File: src/rtl/pedo_pkg.sv
// Shared definitions for the weight-fetch stage: command encodings, FSM state
// encoding and the weight slot indices used by the load sequence.
package pedo_pkg;

  // Upstream command encodings carried on in_funct.
  typedef enum logic [2:0] {
    FnClr = 3'd0,
    FnCnt = 3'd1,
    FnUpd = 3'd2
  } funct_e;

  // Fetch-stage FSM states.
  typedef enum logic [1:0] {
    StIdle   = 2'd0,
    StLoad   = 2'd1,
    StIssue  = 2'd2,
    StWaitWb = 2'd3
  } state_e;

  // Weight slot indices, in the order a LOAD sequence writes them.
  localparam int unsigned NumWeights = 6;
  localparam logic [2:0] IdxTheta11 = 3'd0;
  localparam logic [2:0] IdxTheta12 = 3'd1;
  localparam logic [2:0] IdxTheta21 = 3'd2;
  localparam logic [2:0] IdxTheta22 = 3'd3;
  localparam logic [2:0] IdxAlpha1  = 3'd4;
  localparam logic [2:0] IdxAlpha2  = 3'd5;

endpackage

File: src/rtl/weight_regfile.sv
// Six-entry weight register file with an indexed write port and a synchronous
// clear. Both rst and clr_i return every entry to W_RST.
// Ports:
//   clk, rst       clock, synchronous active-high reset
//   clr_i          synchronous clear of all entries to W_RST
//   we_i, idx_i    write enable and slot index (indices >= 6 are ignored)
//   wdata_i        write data
//   weights_o      all six entries, slot 0 in the low word
module weight_regfile
  import pedo_pkg::*;
#(
  parameter int unsigned     DW    = 10,
  parameter logic [DW-1:0]   W_RST = 10'd1
) (
  input  logic                        clk,
  input  logic                        rst,
  input  logic                        clr_i,
  input  logic                        we_i,
  input  logic [2:0]                  idx_i,
  input  logic [DW-1:0]               wdata_i,
  output logic [NumWeights-1:0][DW-1:0] weights_o
);

  logic [NumWeights-1:0][DW-1:0] weights_q;

  always_ff @(posedge clk) begin
    if (rst || clr_i) begin
      for (int i = 0; i < NumWeights; i++) begin
        weights_q[i] <= W_RST;
      end
    end else if (we_i) begin
      for (int i = 0; i < NumWeights; i++) begin
        if (idx_i == 3'(i)) begin
          weights_q[i] <= wdata_i;
        end
      end
    end
  end

  assign weights_o = weights_q;

endmodule

File: src/rtl/weight_fetch.sv
// Fetch stage of the pedometer pipeline. Accepts clear / count / weight-update
// commands, holds the six model weights, presents one count operation at a
// time to the execute stage and stores the step count written back by it.
// Ports:
//   clk, rst                  clock, synchronous active-high reset
//   in_valid/in_ready         upstream command handshake
//   in_funct, in_A, in_B      command, samples (in_A carries weights in LOAD)
//   out_valid/out_ready       count operation handshake to execute stage
//   funct, A, B               operation presented downstream
//   theta*/alpha*             weight registers
//   totalSteps                current step count
//   wb_valid, updatedSteps    execute-stage writeback
//   err_illegal               one-cycle pulse after an illegal command
module weight_fetch
  import pedo_pkg::*;
#(
  parameter int unsigned   DW    = 10,
  parameter logic [DW-1:0] W_RST = 10'd1
) (
  input  logic          clk,
  input  logic          rst,
  input  logic          in_valid,
  output logic          in_ready,
  input  logic [2:0]    in_funct,
  input  logic [DW-1:0] in_A,
  input  logic [DW-1:0] in_B,
  output logic          out_valid,
  input  logic          out_ready,
  output logic [2:0]    funct,
  output logic [DW-1:0] A,
  output logic [DW-1:0] B,
  output logic [DW-1:0] theta1_1,
  output logic [DW-1:0] theta1_2,
  output logic [DW-1:0] theta2_1,
  output logic [DW-1:0] theta2_2,
  output logic [DW-1:0] alpha1,
  output logic [DW-1:0] alpha2,
  output logic [DW-1:0] totalSteps,
  input  logic          wb_valid,
  input  logic [DW-1:0] updatedSteps,
  output logic          err_illegal
);

  state_e        state_q, state_d;
  logic [2:0]    idx_q, idx_d;
  logic [DW-1:0] a_q, a_d;
  logic [DW-1:0] b_q, b_d;
  logic [DW-1:0] steps_q, steps_d;
  logic          err_q, err_d;

  logic          wclr;
  logic          wwe;
  logic [NumWeights-1:0][DW-1:0] weights;

  // Only IDLE and LOAD take input; this also enforces a single outstanding count.
  assign in_ready = (state_q == StIdle) || (state_q == StLoad);

  always_comb begin
    state_d = state_q;
    idx_d   = idx_q;
    a_d     = a_q;
    b_d     = b_q;
    steps_d = steps_q;
    err_d   = 1'b0;
    wclr    = 1'b0;
    wwe     = 1'b0;
    unique case (state_q)
      StIdle: begin
        if (in_valid) begin
          case (in_funct)
            FnClr: begin
              wclr    = 1'b1;
              steps_d = '0;
            end
            FnCnt: begin
              a_d     = in_A;
              b_d     = in_B;
              state_d = StIssue;
            end
            FnUpd: begin
              idx_d   = IdxTheta11;
              state_d = StLoad;
            end
            default: err_d = 1'b1;
          endcase
        end
      end
      StLoad: begin
        // in_funct is don't-care here: every accepted beat is weight data.
        if (in_valid) begin
          wwe = 1'b1;
          if (idx_q == IdxAlpha2) begin
            idx_d   = IdxTheta11;
            state_d = StIdle;
          end else begin
            idx_d = idx_q + 3'd1;
          end
        end
      end
      StIssue: begin
        if (out_ready) begin
          state_d = StWaitWb;
        end
      end
      StWaitWb: begin
        // Stored as-is: wrap-around is the execute stage's business.
        if (wb_valid) begin
          steps_d = updatedSteps;
          state_d = StIdle;
        end
      end
      default: state_d = StIdle;
    endcase
  end

  always_ff @(posedge clk) begin
    if (rst) begin
      state_q <= StIdle;
      idx_q   <= IdxTheta11;
      a_q     <= '0;
      b_q     <= '0;
      steps_q <= '0;
      err_q   <= 1'b0;
    end else begin
      state_q <= state_d;
      idx_q   <= idx_d;
      a_q     <= a_d;
      b_q     <= b_d;
      steps_q <= steps_d;
      err_q   <= err_d;
    end
  end

  weight_regfile #(
    .DW    (DW),
    .W_RST (W_RST)
  ) u_regfile (
    .clk       (clk),
    .rst       (rst),
    .clr_i     (wclr),
    .we_i      (wwe),
    .idx_i     (idx_q),
    .wdata_i   (in_A),
    .weights_o (weights)
  );

  assign out_valid   = (state_q == StIssue);
  assign funct       = FnCnt;
  assign A           = a_q;
  assign B           = b_q;
  assign totalSteps  = steps_q;
  assign err_illegal = err_q;

  assign theta1_1 = weights[IdxTheta11];
  assign theta1_2 = weights[IdxTheta12];
  assign theta2_1 = weights[IdxTheta21];
  assign theta2_2 = weights[IdxTheta22];
  assign alpha1   = weights[IdxAlpha1];
  assign alpha2   = weights[IdxAlpha2];

endmodule

File: config.mk
export PLATFORM = asap7
export DESIGN_NAME = weight_fetch
export DESIGN_NICKNAME = d
export VERILOG_FILES = /design/src/rtl/pedo_pkg.sv /design/src/rtl/weight_regfile.sv /design/src/rtl/weight_fetch.sv
export SDC_FILE = /design/constraint.sdc
export NUM_CORES = 1
export LEC_CHECK = 0
export BUFFER_PORTS_ARGS = -buffer_cell BUFx4_ASAP7_75t_R
export CAP_MARGIN = 30
export CORE_AREA = 1.2 1.2 11.5 11.7
export CORNER = BC
export DETAILED_ROUTE_END_ITERATION = 10
export DIE_AREA = 0 0 12.7 12.9
export HOLD_SLACK_MARGIN = 6.0
export PLACE_DENSITY = 0.85
export RECOVER_POWER = 25
export SYNTH_ARGS = -nofsm -noshare
export SYNTH_HDL_FRONTEND = slang
export SYNTH_SLANG_ARGS = --single-unit
File: constraint.sdc
# times in ps, capacitances in fF
create_clock -name clk -period 320 [get_ports clk]
set_clock_uncertainty 5 [all_clocks]
set_input_delay 16 -clock clk [delete_from_list [all_inputs] [get_ports clk]]
set_output_delay 16 -clock clk [all_outputs]
set_load 0.5 [all_outputs]
File: asap7_excerpts/config.mk
# Some lines of asap7/config.mk
# The design's config.mk overrides what is set with ?=.
export DONT_USE_CELLS          = *x1p*_ASAP7* *xp*_ASAP7*
export DONT_USE_CELLS          += SDF* ICG*
export IO_PLACER_H             ?= M4
export IO_PLACER_V             ?= M5
export MIN_ROUTING_LAYER       ?= M2
export MIN_CLK_ROUTING_LAYER   ?= M4
export MAX_ROUTING_LAYER       ?= M7
File: asap7_excerpts/tech.lef
# Some lines of asap7/lef/asap7_tech_1x_201209.lef
LAYER M1
  TYPE ROUTING ;
  DIRECTION VERTICAL ;
  PITCH 0.036 ;
  WIDTH 0.018 ;
END M1
LAYER M2
  TYPE ROUTING ;
  DIRECTION HORIZONTAL ;
  WIDTH 0.018 ;
  PITCH 0.045 0.036 ;
END M2
LAYER M3
  TYPE ROUTING ;
  DIRECTION VERTICAL ;
  PITCH 0.036 ;
  WIDTH 0.018 ;
END M3
LAYER M4
  TYPE ROUTING ;
  DIRECTION HORIZONTAL ;
  PITCH 0.048 ;
  WIDTH 0.024 ;
END M4
LAYER M5
  TYPE ROUTING ;
  DIRECTION VERTICAL ;
  PITCH 0.048 ;
  WIDTH 0.024 ;
END M5
LAYER M6
  TYPE ROUTING ;
  DIRECTION HORIZONTAL ;
  PITCH 0.064 ;
  WIDTH 0.032 ;
END M6
LAYER M7
  TYPE ROUTING ;
  DIRECTION VERTICAL ;
  PITCH 0.064 ;
  WIDTH 0.032 ;
  TYPE ROUTING ;
  DIRECTION VERTICAL ;
END M7
# Some lines of asap7/lef/asap7sc7p5t_28_R_1x_220121a.lef
SITE asap7sc7p5t
  CLASS CORE ;
  SIZE 0.054 BY 0.270 ;
END asap7sc7p5t
File: asap7_excerpts/setRC.tcl
# Some lines of asap7/setRC.tcl
# Resistance in kohm and capacitance in fF, per um of wire. Final timing uses extracted values instead.
set_layer_rc -layer M2 -resistance 4.62311E-02 -capacitance 1.84542E-01
set_layer_rc -layer M3 -resistance 3.63251E-02 -capacitance 1.53955E-01
set_layer_rc -layer M4 -resistance 2.03083E-02 -capacitance 1.89434E-01
set_layer_rc -layer M5 -resistance 1.93005E-02 -capacitance 1.71593E-01
set_layer_rc -layer M6 -resistance 1.18619E-02 -capacitance 1.76146E-01
set_layer_rc -layer M7 -resistance 1.25311E-02 -capacitance 1.47030E-01
set_wire_rc -signal -resistance 3.23151E-02 -capacitance 1.73323E-01
set_wire_rc -clock -resistance 5.13971E-02 -capacitance 1.44549E-01
File: asap7_excerpts/cells.lib
/* An excerpt, not the whole library; the values are those that the flow read. Cells: for some kinds
   of gate, the type with the most instances after synthesis (run 1). Some cells of the worst setup
   path after synthesis (run 1) are included. Delay tables are given for some arcs of that path, cut
   to the rows and columns near its slews and loads. Where several tables fit an arc's edges, the
   slowest sets its delay; tables that set no delay on this path are left out. Further tables are
   examples, with their first few index points only. Units and nominal conditions, the same in each
   file, are given once. Everything else is left out. */
/* asap7/lib/NLDM/asap7sc7p5t_INVBUF_RVT_FF_nldm_220122.lib.gz */
library (asap7sc7p5t_INVBUF_RVT_FF_nldm_211120) {
  delay_model : table_lookup;
  capacitive_load_unit (1,ff);
  leakage_power_unit : "1pW";
  time_unit : "1ps";
  voltage_unit : "1V";
  nom_temperature : 0;
  nom_voltage : 0.77;
  operating_conditions (PVT_0P77V_0C) {
    process : 1;
    temperature : 0;
    voltage : 0.77;
  }
  lu_table_template (delay_template_7x7_x1) {
    variable_1 : input_net_transition;
    variable_2 : total_output_net_capacitance;
  }
  cell (BUFx3_ASAP7_75t_R) {
    area : 0.08748;
    pin (Y) {
      direction : output;
      function : "A";
      timing () {
        related_pin : "A";
        timing_sense : positive_unate;
        timing_type : combinational;
        cell_fall (delay_template_7x7_x1) {
          index_1 ("10, 20, 40, 80");
          index_2 ("5.76, 11.52");
          values ( \
            "18.1104, 22.91", \
            "21.196, 26.0084", \
            "26.0286, 30.9357", \
            "32.795, 37.8172" \
          );
        }
      }
    }
    pin (A) {
      direction : input;
      capacitance : 0.693513;
      rise_capacitance : 0.693366;
      fall_capacitance : 0.693513;
    }
  }
  cell (INVx1_ASAP7_75t_R) {
    area : 0.04374;
    leakage_power () {
      value : 32.6162;
    }
    pin (Y) {
      direction : output;
      function : "!A";
      timing () {
        related_pin : "A";
        timing_sense : negative_unate;
        timing_type : combinational;
        cell_fall (delay_template_7x7_x1) {
          index_1 ("20, 40, 80");
          index_2 ("2.88, 5.76, 11.52");
          values ( \
            "14.3589, 21.2492, 34.4354", \
            "18.6943, 27.2499, 40.9069", \
            "24.021, 35.6269, 53.035" \
          );
        }
      }
    }
    pin (A) {
      direction : input;
      capacitance : 0.683716;
      rise_capacitance : 0.683678;
      fall_capacitance : 0.683716;
    }
  }
}
/* asap7/lib/NLDM/asap7sc7p5t_OA_RVT_FF_nldm_211120.lib.gz */
library (asap7sc7p5t_OA_RVT_FF_nldm_211120) {
  lu_table_template (delay_template_7x7_x1) {
    variable_1 : input_net_transition;
    variable_2 : total_output_net_capacitance;
  }
  cell (OA211x2_ASAP7_75t_R) {
    area : 0.11664;
    pin (Y) {
      direction : output;
      function : "(A1 * B * C) + (A2 * B * C)";
      timing () {
        related_pin : "B";
        timing_sense : positive_unate;
        timing_type : combinational;
        when : "(A1 * !A2 * C)";
        cell_rise (delay_template_7x7_x1) {
          index_1 ("5, 10, 20");
          index_2 ("1.44, 2.88");
          values ( \
            "19.9853, 22.859", \
            "21.0047, 23.8775", \
            "23.1398, 26.0131" \
          );
        }
      }
    }
    pin (A1) {
      direction : input;
      capacitance : 0.541166;
      rise_capacitance : 0.536639;
      fall_capacitance : 0.541166;
    }
    pin (A2) {
      direction : input;
      capacitance : 0.570419;
      rise_capacitance : 0.570067;
      fall_capacitance : 0.570419;
    }
    pin (B) {
      direction : input;
      capacitance : 0.437017;
      rise_capacitance : 0.437017;
      fall_capacitance : 0.430291;
    }
    pin (C) {
      direction : input;
      capacitance : 0.447261;
      rise_capacitance : 0.447261;
      fall_capacitance : 0.439142;
    }
  }
}
/* asap7/lib/NLDM/asap7sc7p5t_SIMPLE_RVT_FF_nldm_211120.lib.gz */
library (asap7sc7p5t_SIMPLE_RVT_FF_nldm_250407) {
  lu_table_template (delay_template_7x7) {
    variable_1 : input_net_transition;
    variable_2 : total_output_net_capacitance;
  }
  cell (NAND2x1_ASAP7_75t_R) {
    area : 0.08748;
    cell_leakage_power : 73.0228;
    leakage_power () {
      value : 73.0228;
    }
    pin (Y) {
      direction : output;
      function : "(!A) + (!B)";
      timing () {
        related_pin : "B";
        timing_sense : negative_unate;
        timing_type : combinational;
        cell_rise (delay_template_7x7) {
          index_1 ("20, 40");
          index_2 ("0.72, 1.44");
          values ( \
            "10.0462, 12.84", \
            "13.3297, 16.99" \
          );
        }
      }
    }
    pin (A) {
      direction : input;
      capacitance : 1.07898;
      rise_capacitance : 1.07898;
      fall_capacitance : 1.04531;
    }
    pin (B) {
      direction : input;
      capacitance : 1.08055;
      rise_capacitance : 1.07894;
      fall_capacitance : 1.08055;
    }
  }
  cell (OR5x1_ASAP7_75t_R) {
    area : 0.11664;
    pin (Y) {
      direction : output;
      function : "(A) + (B) + (C) + (D) + (E)";
      timing () {
        related_pin : "A";
        timing_sense : positive_unate;
        timing_type : combinational;
        cell_fall (delay_template_7x7) {
          index_1 ("10, 20, 40");
          index_2 ("1.44, 2.88, 5.76");
          values ( \
            "29.002, 34.1527, 42.6577", \
            "31.511, 36.6507, 45.1517", \
            "36.5633, 41.723, 50.2192" \
          );
        }
      }
    }
    pin (A) {
      direction : input;
      capacitance : 0.56734;
      rise_capacitance : 0.56734;
      fall_capacitance : 0.565436;
    }
    pin (B) {
      direction : input;
      capacitance : 0.522478;
      rise_capacitance : 0.511084;
      fall_capacitance : 0.522478;
    }
    pin (C) {
      direction : input;
      capacitance : 0.520474;
      rise_capacitance : 0.508527;
      fall_capacitance : 0.520474;
    }
    pin (D) {
      direction : input;
      capacitance : 0.52088;
      rise_capacitance : 0.508005;
      fall_capacitance : 0.52088;
    }
    pin (E) {
      direction : input;
      capacitance : 0.561649;
      rise_capacitance : 0.547954;
      fall_capacitance : 0.561649;
    }
  }
}
/* asap7/lib/NLDM/asap7sc7p5t_SEQ_RVT_FF_nldm_220123.lib */
library (asap7sc7p5t_SEQ_RVT_FF_nldm_220123) {
  lu_table_template (delay_template_7x7) {
    variable_1 : input_net_transition;
    variable_2 : total_output_net_capacitance;
  }
  power_lut_template (passive_power_template_7x1) {
    variable_1 : input_transition_time;
  }
  cell (DFFHQNx1_ASAP7_75t_R) {
    area : 0.2916;
    leakage_power () {
      value : 150.698;
    }
    pin (QN) {
      direction : output;
      function : "IQN";
      timing () {
        related_pin : "CLK";
        timing_sense : non_unate;
        timing_type : rising_edge;
        cell_rise (delay_template_7x7) {
          index_1 ("5, 10");
          index_2 ("2.88, 5.76");
          values ( \
            "42.5329, 51.6495", \
            "44.0722, 53.2093" \
          );
        }
      }
    }
    pin (CLK) {
      direction : input;
      capacitance : 0.52201;
      rise_capacitance : 0.517449;
      fall_capacitance : 0.52201;
      internal_power () {
        when : "(!D * !QN)";
        fall_power (passive_power_template_7x1) {
          index_1 ("5, 10, 20");
          values ( \
            "0.729938, 0.724046, 0.718802" \
          );
        }
      }
    }
    pin (D) {
      direction : input;
      capacitance : 0.62135;
      rise_capacitance : 0.62135;
      fall_capacitance : 0.619256;
    }
    ff (IQN,IQNN) {
      clocked_on : "CLK";
      next_state : "!D";
    }
  }
}
* Word-level counts from Yosys, hierarchy flattened
Cells that the tools add are included.
Word-level totals: bits in registers 96, input port bits 38, output and inout port bits 96, word-level logic and storage cells 74
Operators by class: add/sub/neg operators 1, equality and inequality tests 18, muxes and demuxes 22, bitwise gates (word level) 2, reduce and logical (&&, ||, !) cells 19
Operators with widths (count):
- two-way mux 10 bit | 3
- case mux 10 bit (2 select lines) | 1
- two-way mux 3 bit | 4
- AND reduction 2 bit | 6
- two-way mux 2 bit | 5
- == test 3 x 2 -> 1 bit, second input constant | 3
- inequality test 2 x 1 -> 1 bit, second input constant | 4
- case mux 2 bit (4 select lines) | 1
- AND reduction 4 bit | 2
- == test 3 x 1 -> 1 bit, second input constant | 2
- == test 3 bit, second input constant | 2
- zero test 3 bit | 2
- two-way mux 1 bit | 6
- inequality test 2 bit, second input constant | 3
- case mux 3 bit (2 select lines) | 1
- AND reduction 6 bit | 1
- OR reduction 3 bit | 2
- == test 2 bit, second input constant | 2
- case mux 2 bit (2 select lines) | 1
- nonzero test 2 bit | 2
- adder 3 x 1 -> 3 bit, second input constant | 1
- inequality test 3 x 1 -> 1 bit, second input constant | 1
- AND reduction 3 bit | 1
- == test 2 x 1 -> 1 bit, second input constant | 1
- other kinds (3) | 5

* Depth between registers and ports, before layout
Gate-level depths: netlist (run 1).
depth after elaboration 5, depth in mapped cells 5, mapped depth without buffers 4

* By module
Synthesis (run 1) repeated with hierarchy kept, for this count alone.
Second synthesis, totals: cells, all modules 476, area total of the unflattened synthesis 60.697 µm²
By module, submodules not included:
- weight_regfile | instances 1, cells an instance 275, area an instance 35.575 µm², sequential area each 17.496 µm²
- weight_fetch | instances 1, cells an instance 201, area an instance 25.121 µm², sequential area each 10.498 µm²

* Least setup slack after synthesis (run 1)
No wires, ideal clock.
path kind register to register, start point register state_q[0], end point register a_q[9] (netlist: A[9]), library setup time 15.2 ps, data arrival time 157.7 ps, required time 299.8 ps, slack 142.1 ps, cell stages (with the launch flop) 6, path buffers 1, clock period less this slack 177.9 ps, path through DFFHQNx1 > INVx1 > OR5x1 > BUFx3 > NAND2x1 > OA211x2
On the way: cells in the longest elaborated chain, start to end 2
Ends and longest elaborated chain:
- from (decl) | line weight_fetch.sv:44 | state_e state_q, state_d;
- from (signal assigned) | line weight_fetch.sv:118 | state_q <= StIdle;
- from (signal assigned) | line weight_fetch.sv:125 | state_q <= state_d;
- zero test 2 bit | line weight_fetch.sv:67 | unique case (state_q)
- AND reduction 3 bit (no line)
- to (signal assigned) | line weight_fetch.sv:120 | a_q <= '0;
- to (signal assigned) | line weight_fetch.sv:127 | a_q <= a_d;
- to (decl) | line weight_fetch.sv:46 | logic [DW-1:0] a_q, a_d;
No other way between the ends. A chain may end at the register's enable or synchronous reset.

* Worst setup path in the final report (run 1)
start point register state_q[1], end point register u_regfile.weights_q, in the netlist u_regfile.weights_o[37]
On the way: cells in the longest elaborated chain, start to end 3, elaborated cells between the ends (all ways) 6, classes of those cells eq/ne: 1; mux: 2; reduce/logical: 3
Ends and longest elaborated chain:
- == test 2 x 1 -> 1 bit / zero test 2 bit (equally long branches) | line weight_fetch.sv:67
- two-way mux 1 bit | line weight_fetch.sv:67
- AND reduction 2 bit (no line) / logical OR 1 bit (equally long branches)
- to (signal, indexed assignment) | line weight_regfile.sv:34 | weights_q[i] <= wdata_i;
- to (decl) | line weight_regfile.sv:24 | logic [NumWeights-1:0][DW-1:0] weights_q;
Several ways; a longest one is shown, not always the timed one.

* Cells and area after synthesis (run 1), for the excerpt's cell types
Cells by type:
- INVx1 | count 100, area of all instances 4.374 µm²
- DFFHQNx1 | count 96, area of all instances 27.994 µm²
- NAND2x1 | count 83, area of all instances 7.261 µm²
- OA211x2 | count 78, area of all instances 9.098 µm²
- BUFx3 | count 7, area of all instances 0.612 µm²
- OR5x1 | count 5, area of all instances 0.583 µm²
- other types (21) | count 80, area of all instances 8.456 µm²
- total | count 449, area of all instances 58.378 µm²

* Cell delays on the worst setup path before layout (run 1)
No wires, ideal clock.
Launch: path kind register to register, launch clock arrival 0.0 ps
Arcs:
- DFFHQNx1 | timing arc CLK to QN, transitions rise to rise, slew at the input 0.0 ps, fanout 7, load 4.26 fF, cell delay 45.3 ps
- INVx1 | timing arc A to Y, transitions rise to fall, slew at the input 33.6 ps, fanout 6, load 4.13 fF, cell delay 20.8 ps
- OR5x1 | timing arc A to Y, transitions fall to fall, slew at the input 26.9 ps, fanout 4, load 2.54 fF, cell delay 37.2 ps
- BUFx3 | timing arc A to Y, transitions fall to fall, slew at the input 21.0 ps, fanout 10, load 10.81 fF, cell delay 25.7 ps
- NAND2x1 | timing arc B to Y, transitions fall to rise, slew at the input 21.0 ps, fanout 1, load 0.44 fF, cell delay 9.1 ps
- OA211x2 | timing arc B to Y, transitions rise to rise, slew at the input 11.0 ps, fanout 1, load 0.62 fF, cell delay 19.6 ps
End of the path: data arrival time 157.7 ps, required time 299.8 ps, slack 142.1 ps

==> results of run 1 <==
flip-flops by register name (all words and copies together) (netlist names):
signal               count
state_q                  2
idx_q                    3
A                       10
totalSteps              10
err_illegal              1
B                       10
u_regfile.weights_o     60
final cells by class:
cell class / count / area (um2) / area share
clock buffers: 14 / 1.954 / 0.02441
inverters: 100 / 4.374 / 0.05464
flip-flops and latches: 96 / 27.99 / 0.3497
tie cells: 3 / 0.1312 / 0.001639
clock inverters: 2 / 0.1458 / 0.001821
multi-input cells: 222 / 23.09 / 0.2885
repair buffers: 224 / 20.14 / 0.2515
well taps: 76 / 2.216 / 0.02769
worst paths after layout:
check | from | end | slack, ps | depth (start not counted)
hold / removal | in_B[3] | B[3] | 10 | 4
setup / recovery | state_q[1] | u_regfile.weights_o[37] | 68 | 4
hold reg to reg | u_regfile.weights_o[10] | u_regfile.weights_o[10] | 44 | 2
setup reg to reg | state_q[1] | u_regfile.weights_o[37] | 68 | 4
report_power, final:
part	switching (mW)	leakage, nW	internal [mW]
Clock	0.154	1.76	0.157
Sequential	0.0102	15.6	0.464
Combinational	0.0461	35.7	0.0693
Total	0.210	53.0	0.691
layer usage:
metal | up-vias | global-route usage
M1 | 1858 | -
M2 | 2380 | 0.2246
M3 | 347 | 0.2005
M4 | 78 | 0.04216
M5 | 0 | 0.03133
M6 | 0 | 0
M7 | - | 0
layout by cell type (no fill, tap or decap), types with 2 or more instances in the layout:
cell and n:
AND4x2_ASAP7_75t_R 3, AND2x2_ASAP7_75t_R 2, AOI21x1_ASAP7_75t_R 3, OR5x1_ASAP7_75t_R 5
OA21x2_ASAP7_75t_R 3, NAND2x1_ASAP7_75t_R 83, AO21x1_ASAP7_75t_R 12, DFFHQNx1_ASAP7_75t_R 96
INVx3_ASAP7_75t_R 2, AO22x1_ASAP7_75t_R 10, AOI211x1_ASAP7_75t_R 2, AND3x1_ASAP7_75t_R 2
OA211x2_ASAP7_75t_R 78, NOR2x1_ASAP7_75t_R 4, BUFx24_ASAP7_75t_R 2, BUFx2_ASAP7_75t_R 103
TIELOx1_ASAP7_75t_R 2, BUFx4_ASAP7_75t_R 130, OR4x1_ASAP7_75t_R 2, INVx1_ASAP7_75t_R 100
OR2x2_ASAP7_75t_R 8
tightest hold or removal path, cell delays in order:
cell and delay, ps:
BUFx2_ASAP7_75t_R 11, BUFx4_ASAP7_75t_R 17, BUFx2_ASAP7_75t_R 12, OA211x2_ASAP7_75t_R 21
stage by stage:
stage               power [mW]  worst slack, ps  instance area (um2)  instances
finish                  0.9015            67.96                80.04        737
global route            0.9221            62.29                80.04        737
CTS                     0.8991            78.33                79.53        730
detailed placement      0.5834            76.93                71.17        628
global placement        0.5822            82.70                71.17        628
floorplan               0.5474            142.1                58.42        450
cells by family (layout without fill, tap and decap cells):
logic type / after synthesis / after routing / share of synthesized area
AND/OR/NAND/NOR: 112 / 112 / 0.1753
XOR/XNOR: 1 / 1 / 0.002747
AO/OA/AOI/OAI: 109 / 109 / 0.2175
other: 2 / 3 / 0.001499
buffers and inverters: 129 / 340 / 0.1234
flip-flops: 96 / 96 / 0.4795
==> results.md, run 1 <==
- Result of the run: finished clean
- Number of distinct library cells after synthesis: 27
- Tot GR Track Use: 0.1020
- Fraction of final layout cells sized beyond drive strength 1: 0.5129
- Register bit count reported by yosys: 96
- GP Congestion: 0.5372
- Share of the cycle needed by the critical path after routing: 0.7876
- M3 Wirelength: 661 um
- Area of the die: 163.8 um2
- Most instantiated library cell after synthesis: INVx1_ASAP7_75t_R
- Max Transition Viols Final: 0
- Iter 0 DRT Violations: 138
- Sum of negative setup slack: 0 ps
- Post-Syn Instances: 449
- Nets: 694
- Sequential area share after synthesis: 0.4795
- Cell row count: 38
- Die Y-Extent: 12.90 um
- Vias per inst: 6.327
- Crit path cell chain: AND2x4, AND4x2, NOR2x2, OA211x2
- Critical path's top delay family: simple AND/OR/NAND/NOR gates
- Max IR drop VDD: 5.120 mV
- Die width: 12.70 um
- Number of setup violations in the final report: 0
- HPWL Detailed: 901.4 um
- Setup Fix Bufs, Post-CTS: 0
- Filler Cell Count: 497
- Endpoint class of the critical path: flop
- Worst relative slew slack: 0.5938
- Min Hold Slack: 9.543 ps
- Clock buffers created by TritonCTS: 9
- CP Launch Type: flop
- First-pass GRT wire length: 2162 um
- Leading register cell type out of synthesis: DFFHQNx1_ASAP7_75t_R
- Top cell types by occurrence after synthesis: INVx1_ASAP7_75t_R (100), DFFHQNx1_ASAP7_75t_R (96), NAND2x1_ASAP7_75t_R (83), OA211x2_ASAP7_75t_R (78), BUFx2_ASAP7_75t_R (16)
- Critical path buffers and inverters: 0
- Post-synthesis cell type with the largest combined area: DFFHQNx1_ASAP7_75t_R
- Overall routed net length: 1368 um
- M4 WL: 178 um
- Power density over the cells: 11260 nW/um2
- Max clock buf depth: 2
- Number of warnings issued by yosys: 1
- Arrival time at the worst endpoint: 295 ps
- RSZ-0062 raised after global routing: false
- Leakage: 53.02 nW
- Peak per-stage delay on the critical path: 77 ps
- Number of remaining DRC errors: 0
- Largest cells by area after synthesis: DFFHQNx1_ASAP7_75t_R (48%), OA211x2_ASAP7_75t_R (16%), NAND2x1_ASAP7_75t_R (12%), INVx1_ASAP7_75t_R (7.5%), AO22x1_ASAP7_75t_R (2.2%)
- Placeable core area: 104.7 um2
- Upper clock frequency limit: 3968 MHz
- Path class of the lowest-slack min-delay path: in2reg
- Hold Violations, Final: 0
- Mean post-synth cell area: 0.1300 um2
- Post-layout util: 0.7644
- Post-CTS sizing: 0
- Shortest period the worst path allows: 252.0 ps
- Max cap viols: 0
- Router iterations before antenna repair: 4
- Insertion delay to the later sink of the worst-skew pair: 50 ps
- Clock tree from TritonCTS: done
- Category of the most critical setup path: reg2reg
- Port Buf Inserts: 130
- Clock sink total: 96
- Asr flop ratio synth: 0
- Number of global-route vias before repair: 4449
- Highest metal used: M5
- Mapped cell area: 58.38 um2
- Pin count of the biggest net entering global routing: 55
- Root cell of the clock tree: BUFx2_ASAP7_75t_R
- Crit path max fanout: 54
- Clock-pin slew on the worst setup and hold paths: 34 ps
- Area share of the largest cell type after synthesis: 0.4795
- Count of vias placed by the detailed router: 4663
- WL/cell: 1.856 um
- Post-route ant nets: 0
- Synthesis-to-layout area growth: 37.11%
- Actual transition at the worst max-transition pin: 130.0 ps
- Cell with the biggest individual delay on the critical path: DFFHQNx1_ASAP7_75t_R
- Quantity of hold-fixing buffers added after cts: 86
- Initial core utilization: 0.5575
- Req. time, crit path: 363 ps
- Diode insertion count for antenna repair: 0
- Number of ports placed on the die boundary: 134
- Global-route congestion overflow total: 0
- M2 layer wirelength in the final routing: 466 um
- # H-tree levels: 3
No activity file was read; power rests on OpenSTA's default activity.
==> run 2, diff against run 1 <==
- CORE_AREA: 1.2 1.2 11.5 11.7 -> 1.2 1.2 12.4 12.6
- DIE_AREA: 0 0 12.7 12.9 -> 0 0 13.6 13.8
- PLACE_DENSITY: 0.85 -> 0.77
- clock period: 320 -> 220 ps (I/O delays scaled with it)
==> results.md, run 2 (synthesis results as in run 1) <==
- Setup Fix Bufs, Post-CTS: 0 (unchanged)
- HPWL Detailed: 923.6 um (+2.5%)
- Number of global-route vias before repair: 4401 (-1.1%)
- GP Congestion: 0.5556 (+3.4%)
- WHS Path Cells: 5 (+1)
- Worst relative slew slack: 0.7940 (+0.2001)
- Power density over the cells: 15820 nW/um2 (+40%)
- Max cap viols: 0 (unchanged)
- Tot GR Track Use: 0.08977 (-0.01218)
- Clock-pin slew on the worst setup and hold paths: 20 ps (-14 ps)
- Port Buf Inserts: 130 (unchanged)
- Upper clock frequency limit: 4817 MHz (+21%)
- First-pass GRT wire length: 2186 um (+1.1%)
- WL/cell: 1.808 um (-2.6%)
- Number of remaining DRC errors: 0 (unchanged)
- Endpoint, Worst Hold: totalSteps[8]
- Post-route ant nets: 0 (unchanged)
- Pre-CTS setup slack: 20.87 ps (-56.06 ps)
- Worst Reg-to-Reg Cells: 6 (+2)
- Flip-flop count of the largest register after layout: 60 (unchanged)
- Endpoint class of the critical path: flop
- Worst path setup slack after routing: 12.42 ps (-55.54 ps)
- Max IR drop VDD: 9.975 mV (+95%)
- Min-delay src: updatedSteps[8]
- Sum of negative setup slack: 0 ps (unchanged)
- Global-route congestion overflow total: 0 (unchanged)
- Placeable core area: 123.1 um2 (+18%)
- Shortest period the worst path allows: 207.6 ps (-44.46 ps)
- Non-filler cells, final: 760 (+3.1%)
- Initial core utilization: 0.4741 (-0.08343)
- Register-to-register setup slack: 12 ps (-56 ps)
- Req. time, crit path: 255 ps (-108 ps)
- Number of ports placed on the die boundary: 134 (unchanged)
- Crit path max fanout: 40 (-26%)
- Leakage: 54.81 nW (+3.4%)
- Beginning of the worst register-to-register path: state_q[0]
- Fraction of final layout cells sized beyond drive strength 1: 0.5265 (+0.01369)
- Vias per inst: 6.146 (-2.9%)
- Insertion delay to the later sink of the worst-skew pair: 47 ps (-3 ps)
- Highest-count cells in the layout ignoring fill and taps: BUFx4_ASAP7_75t_R (139), BUFx2_ASAP7_75t_R (103), INVx1_ASAP7_75t_R (100)
- Hold Violations, Final: 0 (unchanged)
- Critical path's top delay family: buffers and inverters
- Clock sink total: 96 (unchanged)
- Area of the die: 187.7 um2 (+15%)
- Overall routed net length: 1374 um (+0.44%)
- Number of setup violations in the final report: 0 (unchanged)
- Diode insertion count for antenna repair: 0 (unchanged)
- CP Launch Type: flop
- Share of the cycle needed by the critical path after routing: 0.9435 (+0.1559)
- Pin count of the biggest net entering global routing: 41 (-25%)
- Root cell of the clock tree: BUFx4_ASAP7_75t_R
- Destination of the worst register-to-register timing path: B[1]
- Cell with the biggest individual delay on the critical path: DFFHQNx2_ASAP7_75t_R
- Arrival time at the worst endpoint: 243 ps (-52 ps)
- Router iterations before antenna repair: 3 (-1)
- Category of the most critical setup path: reg2reg
- Path class of the lowest-slack min-delay path: in2reg
- Nets: 711 (+2.4%)
- Synthesis-to-layout area growth: 39.69%
- Critical path buffers and inverters: 3 (+3)
- Max Transition Viols Final: 0 (unchanged)
- Clock buffers created by TritonCTS: 9 (unchanged)
- Clock tree from TritonCTS: done
- Actual transition at the worst max-transition pin: 65.92 ps (-64.05 ps)
- Die width: 13.60 um (+7.1%)
- Total placed cells including tap cells: 645 (+2.7%)
- Iter 0 DRT Violations: 118 (-14%)
- Result of the run: finished clean
- # H-tree levels: 3 (unchanged)
- Crit path cell chain: INVx1, OR5x1, BUFx6f, NAND2x1, OA211x2, BUFx2
- Count of vias placed by the detailed router: 4671 (+0.17%)
- Peak per-stage delay on the critical path: 55 ps (-23 ps)
- Most common cell after layout, fill and taps aside: BUFx4_ASAP7_75t_R
- Max clock buf depth: 2 (unchanged)
- RSZ-0062 raised after global routing: false
- Cell row count: 41 (+7.9%)
- Die Y-Extent: 13.80 um (+7.0%)
run 2: cell types whose count changed in the layout (fill, tap and decap cells not counted):
cell                  change
BUFx4_ASAP7_75t_R         +9
BUFx4f_ASAP7_75t_R        -1
BUFx6f_ASAP7_75t_R        +1
BUFx24_ASAP7_75t_R        -1
BUFx3_ASAP7_75t_R        +10
INVx3_ASAP7_75t_R         -1
DFFHQNx1_ASAP7_75t_R      -1
DFFHQNx2_ASAP7_75t_R      +1
run 2: how the worst max path moves through the flow:
stage,startpoint,to,depth (start not counted)
4_1_cts,state_q[0],B[9],6
3_3_place_gp,state_q[0],B[2],5
5_1_grt,state_q[0],B[6],6
3_5_place_dp,state_q[0],B[9],5
6_report,state_q[0],B[1],6
2_1_floorplan,state_q[0],A[9],5
run 2: worst reg2reg max path, stage delays in order (launching register included):
cell                  delay (ps)
DFFHQNx2_ASAP7_75t_R          55
INVx1_ASAP7_75t_R             23
OR5x1_ASAP7_75t_R             35
BUFx6f_ASAP7_75t_R            24
NAND2x1_ASAP7_75t_R           25
OA211x2_ASAP7_75t_R           21
BUFx2_ASAP7_75t_R             13
run 2: through the flow:
step | utilization | power (mW) | hold slack, ps | area (um2)
4_1_cts | 0.6597 | 1.289 | 6.246 | 81.24
5_1_grt | 0.6622 | 1.318 | 8.360 | 81.55
3_5_place_dp | 0.5876 | 0.8520 | 25.40 | 72.36
6_report | 0.6622 | 1.290 | 9.720 | 81.55
2_1_floorplan | - | 0.7962 | 8.601 | 58.42
3_3_place_gp | 0.5876 | 0.8508 | 25.27 | 72.36
run 2: cell type report:
cell class / count / area, um2
well taps: 82 / 2.391
clock buffers: 15 / 1.881
multi-input cells: 222 / 23.09
flip-flops and latches: 96 / 28.01
fillers: 616 / 41.60
repair buffers: 241 / 21.59
clock inverters: 1 / 0.07290
inverters: 100 / 4.374
tie cells: 3 / 0.1312
run 2: repair_timing:
action	in CTS	in global routing
endpoints found under the hold margin	96	4
hold buffers	95	4
resized for setup	0	1
endpoints found under the setup margin	0	7
run 2: power by group:
part	switching (mW)	total (mW)	leakage [nW]	internal [mW]
clock network	0.214	0.428	1.59	0.214
logic	0.0708	0.175	37.6	0.104
registers	0.0121	0.687	15.6	0.675
total	0.296	1.29	54.8	0.993
run 2: routing by layer:
layer	share of wire	track usage	routed length (um)
M5	0.041	0.02655	57
M7	0	0	0
M3	0.48	0.1803	657
M4	0.12	0.03818	165
M6	0	0	0
M2	0.36	0.1946	493
==> run 3, diff against run 2 <==
- CORE_AREA: 1.2 1.2 12.4 12.6 -> 1.2 1.2 11.8 12
- DIE_AREA: 0 0 13.6 13.8 -> 0 0 13 13.2
- PLACE_DENSITY: 0.77 -> 0.81
- clock period: 220 -> 232 ps (I/O delays scaled with it)
==> results.md, run 3 (synthesis results as in run 1) <==
- Die Y-Extent: 13.20 um (-4.3%)
- Power density over the cells: 15830 nW/um2 (about the same)
- Vias per inst: 6.299 (+2.5%)
- Post-layout util: 0.7427 (+0.08046)
- Most common cell after layout, fill and taps aside: BUFx4_ASAP7_75t_R
- Number of global-route vias before repair: 4532 (+3.0%)
- Global-route congestion overflow total: 0 (unchanged)
- Register-to-register setup slack: 13 ps (about the same)
- Max Transition Viols Final: 0 (unchanged)
- Iter 0 DRT Violations: 118 (unchanged)
- Highest-count cells in the layout ignoring fill and taps: BUFx4_ASAP7_75t_R (130), BUFx2_ASAP7_75t_R (120), INVx1_ASAP7_75t_R (100)
- Result of the run: finished clean
- Leakage: 55.57 nW (+1.4%)
- Root cell of the clock tree: BUFx2_ASAP7_75t_R
- Number of setup violations in the final report: 0 (unchanged)
- Filler Cell Count: 514 (-17%)
- GP Congestion: 0.5403 (-2.8%)
- Beginning of the worst register-to-register path: state_q[1]
- Flip-flop count of the largest register after layout: 60 (unchanged)
- Min-delay src: in_A[7]
- Share of the cycle needed by the critical path after routing: 0.9425 (-0.001010)
- Insertion delay to the later sink of the worst-skew pair: 50 ps (+3 ps)
- Max IR drop VDD: 9.360 mV (-6.2%)
- Category of the most critical setup path: reg2reg
- CP Launch Type: flop
- Endpoint class of the critical path: flop
- Clock buffers created by TritonCTS: 9 (unchanged)
- Storage cell area: 27.99 um2 (about the same)
- Number of remaining DRC errors: 0 (unchanged)
- Placeable core area: 110.9 um2 (-10%)
- Area of the die: 171.6 um2 (-8.6%)
- Cell row count: 39 (-4.9%)
- Endpoint, Worst Hold: u_regfile.weights_o[27]
- Destination of the worst register-to-register timing path: u_regfile.weights_o[59]
- Fin area: 82.35 um2 (+0.98%)
- Max cap viols: 0 (unchanged)
- Crit path max fanout: 54 (+35%)
- WHS Path Cells: 4 (-1)
- Post-detailed-placement cell area: 72.07 um2 (-0.40%)
- # H-tree levels: 3 (unchanged)
- Clock-pin slew on the worst setup and hold paths: 34 ps (+14 ps)
- RSZ-0062 raised after global routing: false
- Clock sink total: 96 (unchanged)
- Max clock buf depth: 2 (unchanged)
- Number of ports placed on the die boundary: 134 (unchanged)
- Actual transition at the worst max-transition pin: 110.5 ps (+44.62 ps)
- Sum of negative setup slack: 0 ps (unchanged)
- Diode insertion count for antenna repair: 0 (unchanged)
- Pin count of the biggest net entering global routing: 55 (+34%)
- Arrival time at the worst endpoint: 262 ps (+19 ps)
- Port Buf Inserts: 130 (unchanged)
- Nets: 718 (+0.98%)
- Peak per-stage delay on the critical path: 55 ps (about the same)
- Clock tree from TritonCTS: done
- Req. time, crit path: 276 ps (+20 ps)
- Cell with the biggest individual delay on the critical path: DFFHQNx1_ASAP7_75t_R
- Worst Reg-to-Reg Cells: 4 (-2)
- Path class of the lowest-slack min-delay path: in2reg
- Upper clock frequency limit: 4573 MHz (-5.1%)
- Tot GR Track Use: 0.09999 (+0.01022)
- Worst relative slew slack: 0.6546 (-0.1394)
- Die width: 13 um (-4.4%)
- Count of vias placed by the detailed router: 4806 (+2.9%)
- HPWL Detailed: 910 um (-1.5%)
- Synthesis-to-layout area growth: 41.06%
- Shortest period the worst path allows: 218.7 ps (+11.09 ps)
- Fraction of final layout cells sized beyond drive strength 1: 0.5299 (+0.003378)
- Router iterations before antenna repair: 4 (+1)
- Hold Violations, Final: 0 (unchanged)
- WL/cell: 1.856 um (+2.7%)
- Initial core utilization: 0.5265 (+0.05243)
- Post-route ant nets: 0 (unchanged)
- Overall routed net length: 1416 um (+3.1%)
- First-pass GRT wire length: 2234 um (+2.2%)
- Critical path's top delay family: simple AND/OR/NAND/NOR gates
- Critical path buffers and inverters: 0 (-3)
- Area taken by multi-input logic gates: 23.09 um2 (unchanged)
- Min Hold Slack: 11.61 ps (+1.893 ps)
- Crit path cell chain: AND2x4, AND4x2, NOR2x2, OA211x2
==> run 3: layer usage <==
| layer | wire length [um] | track usage |
|---|---|---|
| M7 | 0 | 0 |
| M6 | 0 | 0 |
| M5 | 56 | 0.03300 |
| M4 | 186 | 0.04226 |
| M3 | 698 | 0.2002 |
| M2 | 475 | 0.2132 |
==> run 3: worst register-to-register path: cells and delay by family, from the launching register on <==
kind / cells / stage delay [ps]
simple gates: 3 / 93
compound gates: 1 / 64
flops: 1 / 55
==> run 3: worst max path at each step <==
stage / to / from / cells past startpoint / slack (ps)
after floorplan: A[9] / state_q[0] / 5 / 54
after global placement: u_regfile.weights_o[49] / state_q[1] / 4 / 20
after detailed placement: u_regfile.weights_o[7] / state_q[1] / 4 / 16
after CTS: u_regfile.weights_o[59] / state_q[1] / 4 / 19
after global routing: u_regfile.weights_o[13] / state_q[1] / 4 / 6
final: u_regfile.weights_o[59] / state_q[1] / 4 / 13
==> run 3: final cells by class <==
| class | instances | area share |
|---|---|---|
| clock inverters | 1 | 0.0008853 |
| inverters | 100 | 0.05312 |
| repair buffers | 248 | 0.2679 |
| multi-input cells | 222 | 0.2805 |
| flip-flops and latches | 96 | 0.3399 |
| clock buffers | 15 | 0.02851 |
| well taps | 78 | 0.02762 |
| tie cells | 3 | 0.001593 |
==> run 3: what timing repair did <==
item                                   4_1_cts  5_1_grt
setup buffers                                0        0
endpoints found under the hold margin       96        0
hold buffers                               108        0
gates resized for setup                      0        0
==> run 3: per-stage QoR <==
step                setup WS [ps]  power [mW]  instances
floorplan                   54.14      0.7550        450
global placement            19.72      0.8052        639
detailed placement          15.84      0.8068        639
CTS                         19.23       1.302        763
global route                5.897       1.329        763
finish                      13.33       1.303        763
==> run 3: where the power goes <==
part           total, mW  switching [mW]  internal (mW)  leakage, nW
Sequential         0.650          0.0101          0.640         15.6
Combinational      0.170          0.0697          0.100         37.9
Clock              0.483           0.216          0.267         2.13
Total               1.30           0.296           1.01         55.6
